File: src/rtl/riscv_mc_pkg.sv
// rtl/riscv_mc_pkg.sv - shared encodings for the multicycle RV32I control unit
//
// Purpose: state encodings, opcode constants, ALUControl / ImmSrc / ALUOp codes
//          and the opcode-to-immediate-format helper.
// Ports:   none (package).
// Options: RISCV_MC_CTRL_BNE_EN enables the BNE state in the control unit.

package riscv_mc_pkg;

  localparam int STATE_BITS = 4;

  typedef enum logic [STATE_BITS-1:0] {
    S_FETCH    = 4'd0,
    S_DECODE   = 4'd1,
    S_MEMADR   = 4'd2,
    S_MEMREAD  = 4'd3,
    S_MEMWB    = 4'd4,
    S_MEMWRITE = 4'd5,
    S_EXECUTER = 4'd6,
    S_EXECUTEI = 4'd7,
    S_ALUWB    = 4'd8,
    S_JAL      = 4'd9,
    S_BEQ      = 4'd10,
    S_BNE      = 4'd11
  } state_t;

  localparam logic [6:0] OP_LOAD   = 7'b0000011;
  localparam logic [6:0] OP_STORE  = 7'b0100011;
  localparam logic [6:0] OP_RTYPE  = 7'b0110011;
  localparam logic [6:0] OP_ITYPE  = 7'b0010011;
  localparam logic [6:0] OP_JAL    = 7'b1101111;
  localparam logic [6:0] OP_BRANCH = 7'b1100011;

  localparam logic [2:0] F3_BNE = 3'b001;

  localparam logic [2:0] ALU_ADD = 3'b000;
  localparam logic [2:0] ALU_SUB = 3'b001;
  localparam logic [2:0] ALU_AND = 3'b010;
  localparam logic [2:0] ALU_OR  = 3'b011;
  localparam logic [2:0] ALU_SLT = 3'b101;

  localparam logic [1:0] IMM_I = 2'b00;
  localparam logic [1:0] IMM_S = 2'b01;
  localparam logic [1:0] IMM_B = 2'b10;
  localparam logic [1:0] IMM_J = 2'b11;

  localparam logic [1:0] ALUOP_ADD   = 2'b00;
  localparam logic [1:0] ALUOP_SUB   = 2'b01;
  localparam logic [1:0] ALUOP_FUNCT = 2'b10;

  function automatic logic [1:0] imm_src_for(input logic [6:0] op);
    case (op)
      OP_STORE:  return IMM_S;
      OP_BRANCH: return IMM_B;
      OP_JAL:    return IMM_J;
      default:   return IMM_I;
    endcase
  endfunction

endpackage

File: src/rtl/riscv_alu_decoder.sv
// rtl/riscv_alu_decoder.sv - ALUOp/funct field to ALUControl decoder
//
// Purpose: maps the FSM's ALUOp class plus instruction funct fields to the
//          3-bit ALUControl code. Shared with the single-cycle CPU.
// Ports:   alu_op[1:0]  in  00 add, 01 sub, 10 decode from funct fields
//          funct3[2:0]  in  IR[14:12]
//          funct7b5     in  IR[30]
//          op5          in  IR[5], distinguishes R-type from I-type
//          alu_control[2:0] out ALU operation select

module riscv_alu_decoder
  import riscv_mc_pkg::*;
(
  input  logic [1:0] alu_op,
  input  logic [2:0] funct3,
  input  logic       funct7b5,
  input  logic       op5,
  output logic [2:0] alu_control
);

  always_comb begin
    alu_control = ALU_ADD;
    case (alu_op)
      ALUOP_ADD: alu_control = ALU_ADD;
      ALUOP_SUB: alu_control = ALU_SUB;
      ALUOP_FUNCT: begin
        case (funct3)
          // funct7b5 only means sub for R-type; addi reuses bit 30 as immediate
          3'b000:  alu_control = (op5 & funct7b5) ? ALU_SUB : ALU_ADD;
          3'b010:  alu_control = ALU_SLT;
          3'b110:  alu_control = ALU_OR;
          3'b111:  alu_control = ALU_AND;
          default: alu_control = ALU_ADD;
        endcase
      end
      default: alu_control = ALU_ADD;
    endcase
  end

endmodule

File: src/rtl/riscv_multicycle_ctrl.sv
// rtl/riscv_multicycle_ctrl.sv - Moore main FSM and decoders for the multicycle RV32I CPU
//
// Purpose: sequences fetch/decode/execute/memory/writeback and drives the
//          datapath selects each cycle.
// Ports:   clk, reset (sync, active-high); op, funct3, funct7b5 from the IR;
//          Zero from the ALU; PCWrite, AdrSrc, MemWrite, IRWrite, ResultSrc,
//          ALUSrcA, ALUSrcB, ALUControl, ImmSrc, RegWrite to the datapath;
//          state_dbg exposes the state register.
// Options: RISCV_MC_CTRL_BNE_EN adds the BNE state (op 1100011, funct3 001).

module riscv_multicycle_ctrl
  import riscv_mc_pkg::*;
#(
  parameter int STATE_W = 4
) (
  input  logic               clk,
  input  logic               reset,
  input  logic [6:0]         op,
  input  logic [2:0]         funct3,
  input  logic               funct7b5,
  input  logic               Zero,
  output logic               PCWrite,
  output logic               AdrSrc,
  output logic               MemWrite,
  output logic               IRWrite,
  output logic [1:0]         ResultSrc,
  output logic [1:0]         ALUSrcA,
  output logic [1:0]         ALUSrcB,
  output logic [2:0]         ALUControl,
  output logic [1:0]         ImmSrc,
  output logic               RegWrite,
  output logic [STATE_W-1:0] state_dbg
);

  state_t state, next_state, out_state;
  logic [1:0] alu_op;
  logic       pc_update;
  logic       branch;
  logic       branch_ne;

  always_ff @(posedge clk) begin
    if (reset) state <= S_FETCH;
    else       state <= next_state;
  end

  always_comb begin
    next_state = S_FETCH;
    case (state)
      S_FETCH: next_state = S_DECODE;
      S_DECODE: begin
        case (op)
          OP_LOAD, OP_STORE: next_state = S_MEMADR;
          OP_RTYPE:          next_state = S_EXECUTER;
          OP_ITYPE:          next_state = S_EXECUTEI;
          OP_JAL:            next_state = S_JAL;
`ifdef RISCV_MC_CTRL_BNE_EN
          OP_BRANCH:         next_state = (funct3 == F3_BNE) ? S_BNE : S_BEQ;
`else
          OP_BRANCH:         next_state = S_BEQ;
`endif
          // Unknown opcodes retire as NOPs; PC was already advanced in FETCH.
          default:           next_state = S_FETCH;
        endcase
      end
      S_MEMADR:   next_state = (op == OP_LOAD) ? S_MEMREAD : S_MEMWRITE;
      S_MEMREAD:  next_state = S_MEMWB;
      S_EXECUTER,
      S_EXECUTEI,
      S_JAL:      next_state = S_ALUWB;
      default:    next_state = S_FETCH;
    endcase
  end

  // While reset is held the outputs already show FETCH, so an aborted
  // instruction cannot leave a write strobe asserted into the reset edge.
  assign out_state = reset ? S_FETCH : state;

  always_comb begin
    AdrSrc    = 1'b0;
    MemWrite  = 1'b0;
    IRWrite   = 1'b0;
    ResultSrc = 2'b00;
    ALUSrcA   = 2'b00;
    ALUSrcB   = 2'b00;
    RegWrite  = 1'b0;
    alu_op    = ALUOP_ADD;
    pc_update = 1'b0;
    branch    = 1'b0;
    branch_ne = 1'b0;
    case (out_state)
      S_FETCH: begin
        IRWrite   = 1'b1;
        ALUSrcB   = 2'b10;
        ResultSrc = 2'b10;
        pc_update = 1'b1;
      end
      S_DECODE: begin
        ALUSrcA = 2'b01;
        ALUSrcB = 2'b01;
      end
      S_MEMADR: begin
        ALUSrcA = 2'b10;
        ALUSrcB = 2'b01;
      end
      S_MEMREAD: AdrSrc = 1'b1;
      S_MEMWB: begin
        ResultSrc = 2'b01;
        RegWrite  = 1'b1;
      end
      S_MEMWRITE: begin
        AdrSrc   = 1'b1;
        MemWrite = 1'b1;
      end
      S_EXECUTER: begin
        ALUSrcA = 2'b10;
        alu_op  = ALUOP_FUNCT;
      end
      S_EXECUTEI: begin
        ALUSrcA = 2'b10;
        ALUSrcB = 2'b01;
        alu_op  = ALUOP_FUNCT;
      end
      S_ALUWB: RegWrite = 1'b1;
      S_JAL: begin
        ALUSrcA   = 2'b01;
        ALUSrcB   = 2'b10;
        pc_update = 1'b1;
      end
      S_BEQ: begin
        ALUSrcA = 2'b10;
        alu_op  = ALUOP_SUB;
        branch  = 1'b1;
      end
`ifdef RISCV_MC_CTRL_BNE_EN
      S_BNE: begin
        ALUSrcA   = 2'b10;
        alu_op    = ALUOP_SUB;
        branch_ne = 1'b1;
      end
`endif
      default: ;
    endcase
  end

  assign PCWrite   = pc_update | (branch & Zero) | (branch_ne & ~Zero);
  assign ImmSrc    = imm_src_for(op);
  assign state_dbg = STATE_W'(state);

  riscv_alu_decoder u_alu_dec (
    .alu_op      (alu_op),
    .funct3      (funct3),
    .funct7b5    (funct7b5),
    .op5         (op[5]),
    .alu_control (ALUControl)
  );

endmodule

File: config.mk
export PLATFORM = ihp-sg13g2
export DESIGN_NAME = riscv_multicycle_ctrl
export DESIGN_NICKNAME = d
export VERILOG_FILES = /design/src/rtl/riscv_mc_pkg.sv /design/src/rtl/riscv_alu_decoder.sv /design/src/rtl/riscv_multicycle_ctrl.sv
export SDC_FILE = /design/constraint.sdc
export NUM_CORES = 1
export LEC_CHECK = 0
export BUFFER_PORTS_ARGS = -buffer_cell sg13g2_buf_2
export CORE_AREA = 18 18 81 84
export CTS_CLUSTER_DIAMETER = 40
export DETAILED_ROUTE_END_ITERATION = 8
export DIE_AREA = 0 0 99 102
export GPL_TIMING_DRIVEN = 0
export PLACE_DENSITY = 0.56
export RECOVER_POWER = 100
export SLEW_MARGIN = 15
export SYNTH_ARGS = -nofsm -noshare
export SYNTH_HDL_FRONTEND = slang
export SYNTH_HIERARCHICAL = 1
export SYNTH_SLANG_ARGS = --single-unit
File: constraint.sdc
create_clock -name clk -period 1.1 [get_ports clk]
set_clock_uncertainty 0.15 [all_clocks]
set_input_delay 0.055 -clock clk [delete_from_list [all_inputs] [get_ports clk]]
set_output_delay 0.055 -clock clk [all_outputs]
set_load 0.02 [all_outputs]
# Yosys cells after proc, flatten, opt, wreduce, memory -nomap -nowiden
# Index checks and enable logic that the tools add are counted.
# W data, S select, Z words.
[word_totals] regBits=4 latch_bits=0 ramBits=0 rom_bits=0 inputBits=14 out_inout_bits=20 elab_cells=61 memories=0
[classes] addsub=0 mul=0 div_mod_pow=0 n_lt_le_gt_ge=0 eq_ne=27 shifts=0 muxes=18 bitwise=3 reduce_logical=12
[ops] operator="$pmux W4 S5" n=2
[ops] operator="$eq A4 B3 Y1 const B" n=6
[ops] operator="$eq A4 B2 Y1 const B" n=4
[ops] operator="$eq A4 B4 Y1 const B" n=4
[ops] operator="$pmux W2 S2" n=4
[ops] operator="$eq A7 B6 Y1 const B" n=2
[ops] operator="$eq A7 B7 Y1 const B" n=2
[ops] operator="$pmux W3 S4" n=1
[ops] operator="$reduce_or A2 Y1" n=6
[ops] operator="$eq A4 B1 Y1 const B" n=2
[ops] operator="$logic_not A4 Y1" n=2
[ops] operator="$eq A7 B2 Y1 const B" n=1
[ops] operator="$eq A7 B5 Y1 const B" n=1
[ops] operator="$mux W1" n=7
[ops] operator="$eq A3 B3 Y1 const B" n=2
[ops] operator="$pmux W2 S3" n=1
[ops] operator="$pmux W3 S2" n=1
[ops] operator="$reduce_or A3 Y1" n=2
[ops] operator="$mux W4" n=1
[ops] operator="$reduce_or A4 Y1" n=1
[ops] operator="$eq A3 B2 Y1 const B" n=1
[ops] operator="$logic_not A3 Y1" n=1
[ops] operator="$mux W3" n=1
[ops] operator="$and A1 B1 Y1" n=2
[ops] operator="other kinds (3)" n=3

# Depth between registers and ports, before layout
# Gate-level depths: netlist of the first run.
[logic_depth] word_depth=6 depth_mapped=5 mapped_depth_nobuf=4

# By module
# The synthesis of the first run kept the hierarchy.
[modules_own_cells] module="riscv_multicycle_ctrl" instances=1 cells_per_inst=72 area_per_inst_um2=919.8
[modules_own_cells] module="riscv_alu_decoder" instances=1 cells_per_inst=9 area_per_inst_um2=87.1

# Least setup slack after synthesis of the first run
# Ideal clock, no wire load.
[synth_timing] kind="register to output" from="reg state[2], in the netlist state_dbg[2]" to="out ALUControl[2]" t_arrival_ns=0.989 slack_ns=-0.094 stages_incl_launch_ff=6 cell_sequence="dfrbpq_1 > buf_4 > nand2_1 > nor3_1 > nand3b_1 > nor3_1"
[synth_between] elab_chain_len=6 word_cells_on_any_way=9 cone_classes="5 x eq/ne; 3 x mux; 1 x reduce/logical"
[synth_lines] item="start: declaration" line_no="riscv_multicycle_ctrl.sv:35" rtl="state_t state, next_state, out_state;"
[synth_lines] item="start signal: assignment" line_no="riscv_multicycle_ctrl.sv:43" rtl="else state <= next_state;"
[synth_lines] item="$mux W4 *" line_no="riscv_multicycle_ctrl.sv:76" rtl="assign out_state = reset ? S_FETCH : state;"
[synth_lines] item="$eq A4 B3 Y1" line_no="riscv_multicycle_ctrl.sv:90" rtl="case (out_state)"
[synth_lines] item="$reduce_or A2 Y1 (no source line)"
[synth_lines] item="$pmux W2 S2 *" line_no="riscv_multicycle_ctrl.sv:90"
[synth_lines] item="via alu_op[1]" line_no="riscv_multicycle_ctrl.sv:36" rtl="logic [1:0] alu_op;"
[synth_lines] item="$eq A2 B2 Y1 / $eq A2 B1 Y1 (equally long branches)" line_no="riscv_alu_decoder.sv:23" rtl="case (alu_op)"
[synth_lines] item="$pmux W3 S2 *" line_no="riscv_alu_decoder.sv:23"
[synth_lines] item="end: declaration" line_no="riscv_multicycle_ctrl.sv:29" rtl="output logic [2:0] ALUControl,"
# Mark *: on every way through the listed nets, which the timed path passes. The rest lies on a longest branch.

# Final worst setup path of the first run
[layout_timing] from="reg state[0], in the netlist state_dbg[0]" to="out ALUControl[1]"
# Same word-level chain as after synthesis.

==> results of run 1 <==
-- through the flow --
step | util | instance area [um2] | instances
4_1_cts | 0.414 | 1660 | 143
5_1_grt | 0.474 | 1900 | 153
2_1_floorplan | - | 1050 | 84
6_report | 0.474 | 1900 | 153
3_3_place_gp | 0.338 | 1350 | 117
3_5_place_dp | 0.347 | 1390 | 122
-- metal layers --
metal,wire [um],share of wire,up-vias
Metal2,1990,0.57,353
Metal1,-,-,431
Metal3,1510,0.43,8
Metal5,0,0,-
Metal4,16,0.0045,0
-- final timing paths --
path	from	endpoint	slack (ns)	depth (start not counted)
setup / recovery	state_dbg[0]	ALUControl[1]	-0.14	7
hold / removal	reset	state_dbg[0]	0.01	3
setup reg to reg	state_dbg[2]	state_dbg[1]	0.02	6
hold reg to reg	state_dbg[1]	state_dbg[0]	0.32	4
-- layout by cell type, fill, tap and decap left out, drive strengths merged --
master	Yosys	final
and2	3	3
or3	1	1
a21oi	5	5
o21ai	1	1
xnor2	2	2
and4	1	1
nor4	6	6
inv	4	4
nand2b	8	8
nand2	3	3
and3	1	1
tiehi	1	4
nor2b	3	3
nand3b	2	2
nand3	3	3
dfrbpq	4	4
or2	3	3
nand4	1	1
buf	5	74
a221oi	2	2
a21o	2	2
nor3	9	9
a22oi	2	2
nor2	9	9
-- kinds of logic (layout without fill, tap and decap cells) --
logic type             count (synthesis)  after routing  share of synthesized area
AO/OA/AOI/OAI                         12             12                      0.130
AND/OR/NAND/NOR                       53             53                      0.542
flip-flops                             4              4                      0.195
other                                  1              4                    0.00721
buffers and inverters                  9             78                     0.0973
XOR/XNOR                               2              2                     0.0288
-- cell usage after synthesis (2+ instances only) --
| master | n | area [um2] |
|---|---|---|
| nor3_2 | 2 | 32.7 |
| nand2b_2 | 2 | 29.0 |
| nor2_1 | 8 | 58.1 |
| inv_1 | 3 | 16.3 |
| a22oi_1 | 2 | 21.7 |
| nor4_1 | 4 | 43.5 |
| or2_1 | 3 | 27.2 |
| and2_1 | 3 | 27.2 |
| nand2b_1 | 6 | 54.4 |
| a221oi_1 | 2 | 29.0 |
| a21o_1 | 2 | 25.4 |
| nand3b_1 | 2 | 25.4 |
| xnor2_1 | 2 | 29.0 |
| buf_4 | 3 | 43.5 |
| a21oi_1 | 5 | 45.4 |
| nand2_1 | 2 | 14.5 |
| nor4_2 | 2 | 43.5 |
| nor3_1 | 7 | 63.5 |
| nand3_1 | 3 | 27.2 |
| nor2b_1 | 3 | 27.2 |
| dfrbpq_1 | 4 | 196 |
-- repair_timing --
action,in CTS,in global routing
setup buffers,18,15
endpoints found under the hold margin,0,0
endpoints found under the setup margin,17,16
pin swaps,5,11
gates resized for setup,20,24
-- final cells by class --
| type | count | area, um2 |
|---|---|---|
| Timing Repair Buffer | 66 | 766 |
| Sequential cell | 4 | 203 |
| Fill cell | 273 | 2110 |
| Buffer | 5 | 94.3 |
| Multi-Input combinational cell | 67 | 758 |
| Clock buffer | 3 | 27.2 |
| Inverter | 4 | 23.6 |
| Tie cell | 4 | 29.0 |
-- where the power goes --
part           total [uW]  internal [uW]  switching (uW)
Clock                87.5           53.1            34.3
Combinational         147           79.1            68.3
Sequential            204            202            2.14
-- critical path: cells and delay by family (launching register included) --
kind	cells	cell delay, ns
AND/OR/NAND/NOR	3	0.39
buffers and inverters	4	0.32
flip-flops	1	0.19
==> impl_metrics.env, run 1 <==
export IMPL_outcome="finished with violations"
export IMPL_violations="setup timing"
export IMPL_powerDensity_nw_per_um2=231
export IMPL_nets=169
export IMPL_core_area_um2=4010
export IMPL_synth_seq_area_share=0.195
export IMPL_io_pins=34
export IMPL_synthesis_area_um2=1010
export IMPL_num_antenna_cells=0
export IMPL_wl_per_cell_um=23.0
export IMPL_synthFlopType="dfrbpq_1"
export IMPL_taps=0
export IMPL_ys_ff_latch=4
export IMPL_p_leak_uw=0.145
export IMPL_fin_ws_ns=-0.141
export IMPL_ctsHoldBuffers=0
export IMPL_dp_hpwl_um=2400
export IMPL_totalWireLength_um=3520
export IMPL_die_y_um=102
export IMPL_synth_distinct_cells=32
export IMPL_max_stage_delay_ns=0.21
export IMPL_postSynthCellCount=81
export IMPL_dr_total_vias=792
export IMPL_maxSlewViolCount=0
export IMPL_timing_final_crit_share=1.13
export IMPL_viasPerCell=5.18
export IMPL_drc_errors=0
export IMPL_cts_max_path_buffers=2
export IMPL_dr_pass1_iters=4
export IMPL_clock_latency_ns=0.13
export IMPL_start_util=0.251
export IMPL_largest_register_ffs=4
export IMPL_drtIter0Drc=49
export IMPL_clk_pin_slew_ns=0.03
export IMPL_drive_gt1_frac=0.451
export IMPL_ctsHtreeMaxLevel=1
export IMPL_period_minus_slack_ns=1.24
export IMPL_ys_warnings_count=4
export IMPL_syn_area_per_cell_um2=12.4
export IMPL_critPathCaptureType="output port"
export IMPL_crit_required_ns=0.89
export IMPL_die_x_um=99
export IMPL_setup_viol=7
export IMPL_grt_use_metal4=0
export IMPL_p_total_uw=439
export IMPL_vdd_drop_max_uv=1500
export IMPL_drv_cap=0
export IMPL_grt_pass1_vias=790
export IMPL_hp_class="in -> reg"
export IMPL_busiest_layer="Metal2"
export IMPL_arrival_ns=1.04
export IMPL_rsz0062_at_grt="true"
export IMPL_critical_path_class="reg -> out"
export IMPL_cp_slowest_cell="nor4_2"
export IMPL_cp_cell_sequence="buf_8, buf_16, nor4_2, nand3b_1, buf_1, nor2_2, buf_8"
export IMPL_holdWs_ns=0.0129
export IMPL_cts_root_buffer="buf_2"
export IMPL_drv_fanout=0
export IMPL_grt_pass1_wl_um=4930
export IMPL_ant_nets=0
export IMPL_row_count=17
export IMPL_routabilityCongestion=0.511
export IMPL_cts_buffers=3
export IMPL_dieArea_um2=10100
export IMPL_start_kind="flop"
export IMPL_cp_max_fo=7
export IMPL_grt_max_degree=9
export IMPL_areaGrowthSynthToFinish_pct=88.8
export IMPL_cts_sinks=4
export IMPL_tightestPinTransition_ns=0.263
export IMPL_grt_util_all_layers=0.0439
export IMPL_finalSetupTns_ns=-0.647
export IMPL_hold_viol_final=0
export IMPL_grtUsagemetal2=0.110
export IMPL_portBuffers=33
export IMPL_crit_path_frequent_cell="buf_8"
export IMPL_relSlewSlack=0.895
export IMPL_max_freq_mhz=806
export IMPL_grt_ovfl_total=0
export IMPL_metal3_usage=0.0699
export IMPL_antenna_found_initial=0
export IMPL_cts_tree="built"
export IMPL_post_place_ws_ns=-0.236
(Power assumes the default switching activity.)
==> inputs of run 2 (changes only) <==
--- a/config.mk
+++ b/config.mk
@@ -12,7 +12,7 @@
 export DIE_AREA = 0 0 99 102
 export GPL_TIMING_DRIVEN = 0
 export PLACE_DENSITY = 0.56
-export RECOVER_POWER = 100
+export RECOVER_POWER = 25
 export SLEW_MARGIN = 15
 export SYNTH_ARGS = -nofsm -noshare
 export SYNTH_HDL_FRONTEND = slang
==> impl_metrics.env, run 2 (synthesis gave the netlist of run 1 again) <==
export IMPL_relSlewSlack=0.920
export IMPL_ant_nets=0
export IMPL_cp_slowest_cell="nor4_2"
export IMPL_io_pins=34
export IMPL_critPathCaptureType="output port"
export IMPL_internal_power_uw=335
export IMPL_dp_hpwl_um=2400
export IMPL_grt_pass1_vias=790
export IMPL_core_area_um2=4010
export IMPL_cts_max_path_buffers=2
export IMPL_routabilityCongestion=0.511
export IMPL_dr_total_vias=788
export IMPL_wl_per_cell_um=23.0
export IMPL_cp_top_family="simple AND/OR/NAND/NOR gates"
export IMPL_timing_final_crit_share=1.13
export IMPL_r2r_start="state_dbg[2]"
export IMPL_drtIter0Drc=46
export IMPL_violations="setup timing"
export IMPL_die_y_um=102
export IMPL_nets=169
export IMPL_start_kind="flop"
export IMPL_hp_class="in -> reg"
export IMPL_clk_pin_slew_ns=0.03
export IMPL_cts_root_buffer="buf_2"
export IMPL_totalWireLength_um=3520
export IMPL_max_freq_mhz=806
export IMPL_p_sw_frac=0.239
export IMPL_hp_start="reset"
export IMPL_clock_latency_ns=0.13
export IMPL_p_leak_uw=0.145
export IMPL_fin_ws_ns=-0.140
export IMPL_num_antenna_cells=0
export IMPL_multi_input_area_um2=766
export IMPL_num_fill_cells=269
export IMPL_crit_required_ns=0.89
export IMPL_drv_fanout=0
export IMPL_layout_commonest_cell="buf_2"
export IMPL_cp_cell_sequence="buf_8, buf_16, nor4_2, nand3b_1, buf_1, nor2_2, buf_8"
export IMPL_viasPerCell=5.15
export IMPL_ctsHoldBuffers=0
export IMPL_comb_power_share=0.338
export IMPL_dp_cells=122
export IMPL_max_stage_delay_ns=0.21
export IMPL_cts_buffers=3
export IMPL_tightestPinTransition_ns=0.200
export IMPL_whs_path_depth=3
export IMPL_setup_viol=8
export IMPL_holdWs_ns=0.0133
export IMPL_outcome="finished with violations"
export IMPL_p_total_uw=440
export IMPL_maxSlewViolCount=0
export IMPL_fin_util=0.477
export IMPL_grt_max_degree=9
export IMPL_taps=0
export IMPL_grt_pass1_wl_um=4930
export IMPL_cts_sinks=4
export IMPL_drv_cap=0
export IMPL_final_cell_mix="buf_2, buf_1, buf_8"
export IMPL_cp_max_fo=7
export IMPL_vdd_drop_max_uv=1500
export IMPL_row_count=17
export IMPL_power_switching_uw=105
export IMPL_powerDensity_nw_per_um2=230
export IMPL_r2r_slack_ns=0.02
export IMPL_grt_ovfl_total=0
export IMPL_drive_gt1_frac=0.477
export IMPL_cts_tree="built"
export IMPL_dr_pass1_iters=4
export IMPL_worst_path_buf_inv=4
export IMPL_rsz0062_at_grt="true"
export IMPL_finalNonFillerCells=153
export IMPL_critical_path_class="reg -> out"
export IMPL_drc_errors=0
export IMPL_sequentialPowerShare=0.463
export IMPL_clkPwrFrac=0.199
export IMPL_ctsHtreeMaxLevel=1
export IMPL_antenna_found_initial=0
export IMPL_min_delay_worst_endpoint="state_dbg[0]"
export IMPL_die_x_um=99
export IMPL_period_minus_slack_ns=1.24
export IMPL_arrival_ns=1.04
export IMPL_crit_path_frequent_cell="buf_8"
export IMPL_portBuffers=33
export IMPL_place_area_um2=1390
export IMPL_grt_util_all_layers=0.0439
export IMPL_stdcell_area_um2=1910
export IMPL_seqCellArea_um2=203
export IMPL_areaGrowthSynthToFinish_pct=90.1
export IMPL_start_util=0.251
export IMPL_dieArea_um2=10100
export IMPL_hold_viol_final=0
export IMPL_largest_register_ffs=4
export IMPL_ff2ff_path_depth=6
export IMPL_r2r_end="state_dbg[1]"
run 2: layer usage:
layer   track usage  vias up  wire (um)
Metal5            0        -          0
Metal4            0        0         13
Metal3       0.0699        6       1520
Metal2        0.110      351       1990
Metal1            -      431          -
run 2: tightest hold or removal path, stage by stage:
cell	delay [ns]
buf_2	0.09
or3_1	0.09
a21oi_1	0.03
run 2: what timing repair did:
| item | 4_1_cts | 5_1_grt |
|---|---|---|
| resized for setup | 20 | 24 |
| endpoints found under the setup margin | 17 | 16 |
| pin swaps | 5 | 11 |
| setup buffers | 18 | 15 |
run 2: worst max-delay path by stage:
stage	to	slack, ns	cells after the start	startpoint
after floorplan	ALUControl[2]	-0.008	5	state_dbg[2]
after global placement	ALUControl[0]	-0.08	5	state_dbg[1]
after detailed placement	ALUControl[2]	-0.24	7	state_dbg[2]
after global routing	ALUControl[1]	-0.21	7	state_dbg[0]
after CTS	ALUControl[1]	-0.14	8	state_dbg[2]
final	ALUControl[1]	-0.14	7	state_dbg[0]
run 2: power groups by stage:
stage	sequential (uW)	clock [uW]	combinational, uW
4_1_cts	204	88.1	116
2_1_floorplan	207	0	57.0
3_3_place_gp	206	0	102
6_report	204	87.4	149
3_5_place_dp	206	0	106
5_1_grt	204	100	160
run 2: cell type report:
| type | count | share of cell area |
|---|---|---|
| multi-input cells | 67 | 0.400 |
| inverters | 4 | 0.0123 |
| repair buffers | 66 | 0.403 |
| flip-flops and latches | 4 | 0.106 |
| clock buffers | 3 | 0.0142 |
| tie cells | 4 | 0.0152 |
| plain buffers | 5 | 0.0493 |
run 2: stage by stage:
stage | TNS [ns] | worst slack (ns)
3_5_place_dp | -0.941 | -0.236
6_report | -0.646 | -0.140
5_1_grt | -1.45 | -0.210
2_1_floorplan | -0.00750 | -0.00750
3_3_place_gp | -0.176 | -0.0758
4_1_cts | -0.828 | -0.137
==> inputs of run 3 (changes only) <==
--- a/config.mk
+++ b/config.mk
@@ -5,13 +5,14 @@
 export SDC_FILE = /design/constraint.sdc
 export NUM_CORES = 1
 export LEC_CHECK = 0
+export ABC_AREA = 1
 export BUFFER_PORTS_ARGS = -buffer_cell sg13g2_buf_2
 export CORE_AREA = 18 18 81 84
 export CTS_CLUSTER_DIAMETER = 40
 export DETAILED_ROUTE_END_ITERATION = 8
 export DIE_AREA = 0 0 99 102
 export GPL_TIMING_DRIVEN = 0
-export PLACE_DENSITY = 0.56
+export PLACE_DENSITY = 0.53
 export RECOVER_POWER = 25
 export SLEW_MARGIN = 15
 export SYNTH_ARGS = -nofsm -noshare
==> impl_metrics.env, run 3 <==
export IMPL_dieArea_um2=10100
export IMPL_core_area_um2=4010
export IMPL_clk_pin_slew_ns=0.03
export IMPL_clock_latency_ns=0.13
export IMPL_max_stage_delay_ns=0.20
export IMPL_violations="setup timing"
export IMPL_nets=169
export IMPL_hold_viol_final=0
export IMPL_ys_warnings_count=4
export IMPL_drtIter0Drc=56
export IMPL_outcome="finished with violations"
export IMPL_crit_path_frequent_cell="nand3_1"
export IMPL_synth_distinct_cells=23
export IMPL_synth_top_area_share=0.212
export IMPL_dr_pass1_iters=4
export IMPL_post_place_ws_ns=-0.0590
export IMPL_drv_cap=0
export IMPL_holdWs_ns=0.0359
export IMPL_worst_path_buf_inv=2
export IMPL_finalNonFillerCells=153
export IMPL_timing_final_crit_share=1.08
export IMPL_critical_path_class="reg -> out"
export IMPL_synth_area_top_cells="dfrbpq_1, nand2_1, nor2_1, nand3_1, inv_1"
export IMPL_hp_class="in -> reg"
export IMPL_fin_util=0.399
export IMPL_drc_errors=0
export IMPL_dp_hpwl_um=2220
export IMPL_postSynthCellCount=89
export IMPL_drive_gt1_frac=0.471
export IMPL_maxSlewViolCount=0
export IMPL_cp_slowest_cell="dfrbpq_2"
export IMPL_dr_total_vias=729
export IMPL_max_freq_mhz=844
export IMPL_synth_seq_area_share=0.212
export IMPL_grt_util_all_layers=0.0385
export IMPL_critPathCaptureType="output port"
export IMPL_cts_tree="built"
export IMPL_vdd_drop_max_uv=2850
export IMPL_rsz0062_at_grt="true"
export IMPL_p_leak_uw=0.157
export IMPL_layout_commonest_cell="buf_2"
export IMPL_cts_max_path_buffers=2
export IMPL_num_antenna_cells=0
export IMPL_io_pins=34
export IMPL_period_minus_slack_ns=1.18
export IMPL_cts_buffers=3
export IMPL_cp_top_family="simple AND/OR/NAND/NOR gates"
export IMPL_tightestPinTransition_ns=0.220
export IMPL_routabilityCongestion=0.480
export IMPL_cts_root_buffer="buf_2"
export IMPL_largest_register_ffs=4
export IMPL_grt_pass1_vias=697
export IMPL_ctsHtreeMaxLevel=1
export IMPL_viasPerCell=4.76
export IMPL_finalSetupTns_ns=-0.405
export IMPL_wl_per_cell_um=18.9
export IMPL_cts_sinks=4
export IMPL_relSlewSlack=0.912
export IMPL_synthesis_area_um2=924
export IMPL_areaGrowthSynthToFinish_pct=73.3
export IMPL_synthFlopType="dfrbpq_1"
export IMPL_final_cell_mix="buf_2, buf_1, nand2_1"
export IMPL_setup_viol=11
export IMPL_grt_pass1_wl_um=4200
export IMPL_cp_max_fo=5
export IMPL_die_y_um=102
export IMPL_powerDensity_nw_per_um2=281
export IMPL_start_kind="flop"
export IMPL_totalWireLength_um=2890
export IMPL_die_x_um=99
export IMPL_drv_fanout=0
export IMPL_portBuffers=33
export IMPL_fin_ws_ns=-0.0846
export IMPL_synth_area_leader_cell="dfrbpq_1"
export IMPL_grt_ovfl_total=0
export IMPL_cp_cell_sequence="buf_1, and3_1, nor2b_2, nor2_2, nand3_1, nand3_1, buf_2"
export IMPL_taps=0
export IMPL_start_util=0.230
export IMPL_syn_area_per_cell_um2=10.4
export IMPL_arrival_ns=0.98
export IMPL_ys_top_cells_by_count="inv_1, nand2_1, nor2_1"
export IMPL_dp_cells=125
export IMPL_row_count=17
export IMPL_antenna_found_initial=0
export IMPL_grt_max_degree=8
export IMPL_ant_nets=0
export IMPL_ys_ff_latch=4
export IMPL_crit_required_ns=0.89
run 3: tightest hold or removal path: stages:
cell	delay, ns
buf_2	0.07
nor3_2	0.06
nand3_1	0.04
a21oi_1	0.06
run 3: path summary, 6_finish.rpt:
path / start / end / slack (ns) / cells after the start
setup / recovery: state_dbg[3] / ALUControl[0] / -0.08 / 7
hold / removal: op[6] / state_dbg[2] / 0.04 / 4
setup reg to reg: state_dbg[3] / state_dbg[0] / -0.01 / 7
hold reg to reg: state_dbg[1] / state_dbg[2] / 0.28 / 4
run 3: stage by stage:
step                total power (uW)  area, um2
detailed placement               328       1250
floorplan                        276        953
global placement                 326       1250
global route                     478       1600
CTS                              434       1480
finish                           450       1600
run 3: timing repair:
item	in CTS	in global routing
resized for setup	15	11
setup endpoints to repair	9	14
hold buffers	1	0
setup buffers	17	10
hold endpoints to repair	1	0
pin swaps	7	14
run 3: layer usage:
metal | GRT usage | routed length [um]
Metal2 | 0.0987 | 1720
Metal3 | 0.0591 | 1140
Metal4 | 0 | 37
Metal5 | 0 | 0
run 3: cell families after synthesis:
logic type,count (synthesis),synth area share
DFF,4,0.212
buffers and inverters,19,0.136
other,1,0.00786
AOI/OAI and AO/OA,13,0.134
and+or+nand+nor,52,0.511
run 3: cell type report:
class | instances | area (um2)
inverters | 18 | 136
clock buffers | 3 | 27.2
fillers | 282 | 2410
tie cells | 4 | 29.0
plain buffers | 1 | 9.07
flip-flops and latches | 4 | 203
repair buffers | 58 | 566
multi-input cells | 65 | 630
run 3: where the power goes:
group | total, uW | switching, uW | internal, uW
Clock | 87.9 | 34.7 | 53.1
Combinational | 152 | 81.2 | 70.4
Sequential | 211 | 5.07 | 205
Total | 450 | 121 | 329
